**config.mk**
```make
export PLATFORM = ihp-sg13g2
export DESIGN_NAME = mul_seq
export DESIGN_NICKNAME = d
export VERILOG_FILES = /design/src/rtl/mul_seq.sv
export SDC_FILE = /design/constraint.sdc
export NUM_CORES = 1
export LEC_CHECK = 0
export BUFFER_PORTS_ARGS = -buffer_cell sg13g2_buf_4
export CAP_MARGIN = 20
export CORE_MARGIN = 20
export CORE_UTILIZATION = 55
export DETAILED_ROUTE_END_ITERATION = 10
export GPL_ROUTABILITY_DRIVEN = 1
export PLACE_DENSITY_LB_ADDON = 0.25
export SYNTH_ARGS = -nofsm -noshare
export SYNTH_HDL_FRONTEND = slang
export SYNTH_SLANG_ARGS = --single-unit
```
**constraint.sdc**
```tcl
create_clock -name clock -period 6.1 [get_ports clock]
set_clock_uncertainty 0.05 [all_clocks]
set_input_delay 0.305 -clock clock [delete_from_list [all_inputs] [get_ports clock]]
set_output_delay 0.305 -clock clock [all_outputs]
set_load 0.01 [all_outputs]
```
**src/rtl/mul_seq.sv**
```systemverilog
// Sequential signed multiplier: radix-2 shift-add on operand magnitudes, sign applied at the end.
// Latency: OPW+1 clock edges from the accepting start edge to valid.
// Backpressure: none; start is ignored while busy, and result/valid hold in DONE until the next accepted start.
module mul_seq #(
  parameter int OPW = 32
) (
  input  logic               clock,
  input  logic               reset,
  input  logic               start,
  input  logic               muordi,
  input  logic [OPW-1:0]     opera1,
  input  logic [OPW-1:0]     opera2,
  output logic [2*OPW-1:0]   result,
  output logic               valid,
  output logic               busy
);

  localparam int CW = $clog2(OPW + 1);

  localparam logic [1:0] IDLE = 2'd0;
  localparam logic [1:0] RUN  = 2'd1;
  localparam logic [1:0] SIGN = 2'd2;
  localparam logic [1:0] DONE = 2'd3;

  localparam logic [CW-1:0] LAST = CW'(OPW - 1);

  logic [1:0]       state;
  logic [OPW-1:0]   mcand;
  logic [OPW-1:0]   mplier;
  logic [2*OPW-1:0] acc;
  logic [CW-1:0]    cnt;
  logic             neg;

  logic             accept;
  logic [OPW-1:0]   mag1;
  logic [OPW-1:0]   mag2;
  logic [OPW:0]     sum;
  logic [2*OPW-1:0] acc_neg;

  assign accept = start && !muordi && (state == IDLE || state == DONE);

  // Unsigned magnitudes; the most-negative operand maps to 2^(OPW-1) without overflow.
  assign mag1 = opera1[OPW-1] ? (OPW'(0) - opera1) : opera1;
  assign mag2 = opera2[OPW-1] ? (OPW'(0) - opera2) : opera2;

  // Extra top bit holds the carry out of the upper-half add before the shift.
  assign sum = {1'b0, acc[2*OPW-1:OPW]} + {1'b0, (mplier[0] ? mcand : OPW'(0))};

  assign acc_neg = ~acc + {{(2*OPW-1){1'b0}}, 1'b1};

  always_ff @(posedge clock or posedge reset) begin
    if (reset) begin
      state  <= IDLE;
      mcand  <= '0;
      mplier <= '0;
      acc    <= '0;
      cnt    <= '0;
      neg    <= 1'b0;
      result <= '0;
      valid  <= 1'b0;
      busy   <= 1'b0;
    end else begin
      case (state)
        IDLE, DONE: begin
          if (accept) begin
            mcand  <= mag1;
            mplier <= mag2;
            neg    <= opera1[OPW-1] ^ opera2[OPW-1];
            acc    <= '0;
            cnt    <= '0;
            busy   <= 1'b1;
            valid  <= 1'b0;
            state  <= RUN;
          end
        end
        RUN: begin
          acc    <= {sum, acc[OPW-1:1]};
          mplier <= mplier >> 1;
          cnt    <= cnt + CW'(1);
          if (cnt == LAST) begin
            state <= SIGN;
          end
        end
        SIGN: begin
          result <= neg ? acc_neg : acc;
          valid  <= 1'b1;
          busy   <= 1'b0;
          state  <= DONE;
        end
        default: begin
          state <= IDLE;
        end
      endcase
    end
  end

endmodule

```
Yosys cells after proc, flatten, opt, wreduce, memory -nomap -nowiden. Cells that the tools add are included.

Word-level logic and storage cells: 51. Input port bits: 68. Register bits after elaboration: 203. Output and inout bits: 66.

$add $sub $neg: 5. Reduce and logical (&&, ||, !) cells: 12. Eq/ne operators: 6. Bitwise logic cells: 2. Multiplexer cells: 17.

Operator list (count): $mux W32 (4); $mux W64 (2); $pmux W64 S2 (1); $add A64 B1 Y64 const B (1); $not A64 Y64 (1); $pmux W32 S2 (1); $sub A1 B32 Y32 const A (2); $add A32 B32 Y33 (1); $pmux W6 S2 (1); $reduce_and A2 Y1 (4); $add A6 B1 Y6 const B (1); $eq A6 B5 Y1 const B (1); $mux W6 (1); $pmux W2 S3 (1); $eq A2 B2 Y1 const B (2); $mux W2 (2); $ne A2 B2 Y1 const B (2); $pmux W1 S2 (2); $reduce_bool A2 Y1 (2); $eq A2 B1 Y1 const B (1); $logic_and A1 B1 Y1 (2); $logic_not A2 Y1 (1); $mux W1 (2); $reduce_or A2 Y1 (1); other kinds (3) (3).

Longest topological paths before layout.
Depth after elaboration: 5. Mapped depth: 16. Gate-level depth less buffers: 12.

Worst setup path after synthesis. OpenSTA, ideal clock, no wires.

Kind: reg-to-reg. From: reg acc[1]. To: reg result[63]. Data required time: 5.924 ns. Library setup time: 0.126 ns. Stages on the path, launching flop included: 16. Path buffers: 3. Data arrival time: 2.265 ns. Period minus slack after synthesis: 2.441 ns. Slack: 3.659 ns. Path through: dfrbpq_1 > or3_1 > buf_4 > nor4_2 > nand4_1 > buf_4 > nor4_2 > nand4_1 > or4_1 > buf_4 > or3_1 > or4_1 > nand3b_1 > o21ai_1 > xnor2_1 > o21ai_1.

Word-level cells in the longest chain between the ends: 3.

Ends and longest elaborated chain: from (decl) (line 30) `logic [2*OPW-1:0] acc;`; from (signal assigned) (line 77) `acc <= {sum, acc[OPW-1:1]};`; $not A64 Y64 (line 49) `assign acc_neg = ~acc + {{(2*OPW-1){1'b0}}, 1'b1};`; $add A64 B1 Y64 (line 49); $mux W64 (line 85) `result <= neg ? acc_neg : acc;`; to (signal assigned) (line 85); to (decl) (line 13) `output logic [2*OPW-1:0] result,`.

No other way between the ends. A chain may end at the register's enable or synchronous reset.

Worst setup path in the final report. Same ends and word-level chain as after synthesis.

==> results.sh <==
export IMPL_firstDrtPassIters=4
export IMPL_synth_seq_cells=203
export IMPL_reg2reg_setup_slack_ns=3.09
export IMPL_cts_repair_resized=0
export IMPL_max_cap_violations=0
export IMPL_cp_slowest_stage_delay_ns=0.37
export IMPL_layout_worst_path_cycle_share=0.493
export IMPL_wire_per_inst_um=24.2
export IMPL_min_path_type="in2reg"
export IMPL_synth_largest_area_cell="dfrbpq_1"
export IMPL_cts_setup_buffers=0
export IMPL_die_y_um=246
export IMPL_cts_tree="built"
export IMPL_crit_arrival_ns=3.15
export IMPL_synth_warnings=1
export IMPL_grt_overflow_total=0
export IMPL_dp_hpwl_um=34900
export IMPL_drc=0
export IMPL_worstSetupPathType="reg2reg"
export IMPL_crit_path_start="acc[1]"
export IMPL_rsz0062_at_grt="no"
export IMPL_clkTransAtPathRegs_ns=0.03
export IMPL_tns_ns=0
export IMPL_internal_power_uw=4120
export IMPL_hold_viol=0
export IMPL_cts_num_sinks=203
export IMPL_ir_drop_mv=4.28
export IMPL_p_leak_uw=1.07
export IMPL_syn_avg_cell_area_um2=14.3
export IMPL_cts_max_level=2
export IMPL_core_region_area_um2=41300
export IMPL_pwr_share_seq=0.465
export IMPL_relSlewSlack=0.845
export IMPL_worst_path_max_fanout=6
export IMPL_cts_buffers_inserted=31
export IMPL_drv_fanout=0
export IMPL_crit_path_cell_trace="or3_1, nor4_2, nand4_1, nor4_2, nand4_1, or4_1, or3_1, or4_1, nand3b_1, o21ai_1, xnor2_1, o21ai_1"
export IMPL_reg2reg_from="acc[1]"
export IMPL_power_frac_clock=0.187
export IMPL_diodes=0
export IMPL_p_sw_frac=0.318
export IMPL_postSynthCellCount=1639
export IMPL_cpLargestDelayFamily="simple AND/OR/NAND/NOR gates"
export IMPL_design_area_um2=26800
export IMPL_endpoint="result[63]"
export IMPL_drtIter0Drc=513
export IMPL_rows=53
export IMPL_maxUsedRoutingLayer="Metal5"
export IMPL_ys_seq_area_frac=0.424
export IMPL_path_buf_inv=0
export IMPL_power_frac_comb=0.348
export IMPL_r2r_end="result[63]"
export IMPL_fmax_mhz=332
export IMPL_fill_cells=2090
export IMPL_crit_path_top_delay_cell="nand4_1"
export IMPL_min_period_ns=3.01
export IMPL_synth_area_leaders="dfrbpq_1, o21ai_1, nand2_1"
export IMPL_antenna_found_initial=0
export IMPL_reg2regPathDepth=12
export IMPL_slew_viol_final=0
export IMPL_crit_required_ns=6.24
export IMPL_p_per_area_nw_per_um2=225
export IMPL_crit_path_start_kind="register"
export IMPL_grt_pass1_vias=11300
export IMPL_portBuffers=133
export IMPL_dpl_cell_area_um2=25400
export IMPL_grt_pass1_wl_um=70800
export IMPL_dieArea_um2=60800
export IMPL_clockBufferDepth=3
export IMPL_cts_root_buf="buf_8"
export IMPL_gp_congestion=0.521
export IMPL_die_w_um=246
export IMPL_start_util=0.568
export IMPL_worst_slew_pin_slew_ns=0.389
export IMPL_dr_wl_metal3_um=21600
export IMPL_drt_metal2_wl_um=21400
export IMPL_fin_hold_ws_ns=0.167
export IMPL_synth_area_um2=23500
export IMPL_crit_cells=12
export IMPL_ant_nets=0
export IMPL_areaGrowthSynthToFinish_pct=14.5
export IMPL_synth_cell_type_count=30
export IMPL_drive_gt1_frac=0.0937
export IMPL_final_setup_viol_count=0
export IMPL_wl_metal4_um=984
export IMPL_synth_top_area_share=0.424
export IMPL_clkLatencyLatePin_ns=0.31
export IMPL_vias=11400
export IMPL_drt_total_wl_um=44000
export IMPL_fin_nets=1881
export IMPL_p_sw_uw=1920
export IMPL_status="finished clean"
export IMPL_ioPinCount=134
export IMPL_n_tap_cell=0
export IMPL_synth_nets=1707
export IMPL_avgViaCountPerCell=6.27
export IMPL_grt_start_max_net_pins=9
export IMPL_grtUsageTotal=0.0941
export IMPL_hold_buffers=0
export IMPL_end_kind="register"
export IMPL_utilization=0.651
[layer usage]
| layer | vias to the layer above | track usage |
|---|---|---|
| Metal5 | - | 0 |
| Metal3 | 222 | 0.167 |
| Metal1 | 6038 | - |
| Metal2 | 5113 | 0.213 |
| Metal4 | 6 | 0.000927 |
[stage by stage]
step	setup WS, ns	power, uW	instances
after floorplan	2.10	4380	1639
after global placement	3.25	4810	1780
after detailed placement	3.15	4880	1780
after CTS	3.12	6020	1814
after global routing	2.89	6390	1814
final	3.09	6030	1814
[cell type report]
class,instances,area (um2),share of cell area
clock buffers,34,1430,0.0534
inverters,106,577,0.0215
multi-input cells,1186,11900,0.442
flip-flops and latches,203,9940,0.370
repair buffers,285,3030,0.113
[cells in the mapped netlist, drive strengths merged]
| master | number |
|---|---|
| o21ai | 245 |
| nand2b | 43 |
| nor2 | 89 |
| nand2 | 220 |
| buf | 144 |
| nor3 | 34 |
| and3 | 6 |
| a22oi | 94 |
| dfrbpq | 203 |
| xnor2 | 93 |
| nand3 | 32 |
| and4 | 1 |
| mux2 | 5 |
| nor4 | 19 |
| nand3b | 15 |
| a21o | 25 |
| xor2 | 86 |
| nand4 | 11 |
| inv | 106 |
| or2 | 20 |
| and2 | 12 |
| or3 | 23 |
| a21oi | 65 |
| nor2b | 23 |
| or4 | 9 |
| a221oi | 16 |
[cells by family after synthesis]
kind of cell / Yosys count / synth area share
xor+xnor: 179 / 0.111
buf+inv: 250 / 0.0702
simple gates: 557 / 0.204
mux: 5 / 0.00387
compound gates: 445 / 0.187
flops: 203 / 0.424
[placed cells by master, fill, tap and decap left out, types with 2 or more instances in the layout]
master,count
o21ai_1,245
nand2_1,220
dfrbpq_1,203
buf_1,152
buf_4,133
inv_1,106
a22oi_1,94
xnor2_1,93
nor2_1,89
xor2_1,86
a21oi_1,65
nand2b_1,43
nor3_1,34
nand3_1,32
buf_16,29
a21o_1,25
or3_1,23
nor2b_1,22
or2_1,20
nor4_1,17
a221oi_1,16
nand3b_1,15
and2_1,12
nand4_1,11
or4_1,9
and3_1,6
mux2_1,5
buf_8,5
nor4_2,2
[worst reg2reg max path, delay by kind of cell (launching register included)]
family / cells / stage delay (ns)
xor+xnor: 1 / 0.12
simple gates: 9 / 2.33
flops: 1 / 0.21
compound gates: 2 / 0.19
[registers in the layout, summed over array words and instances (netlist names)]
signal	flops
neg	1
cnt	6
acc	64
state	2
result	64
mplier	32
valid	1
busy	1
mcand	32
[worst min path at each step]
stage / depth (start not counted) / end / start
2_1_floorplan: 1 / cnt[5] / cnt[5]
3_3_place_gp: 2 / mcand[20] / mcand[20]
3_5_place_dp: 2 / result[21] / result[21]
4_1_cts: 3 / mcand[11] / opera1[11]
5_1_grt: 3 / mcand[31] / opera1[30]
6_report: 3 / mcand[11] / opera1[11]
[power groups by stage]
stage	clock network, uW	registers (uW)	logic, uW
floorplan	0	2620	1760
global placement	0	2800	2010
detailed placement	0	2820	2060
CTS	1140	2810	2070
global route	1190	2870	2340
finish	1130	2810	2100
Power figures use the tool's default switching activity.
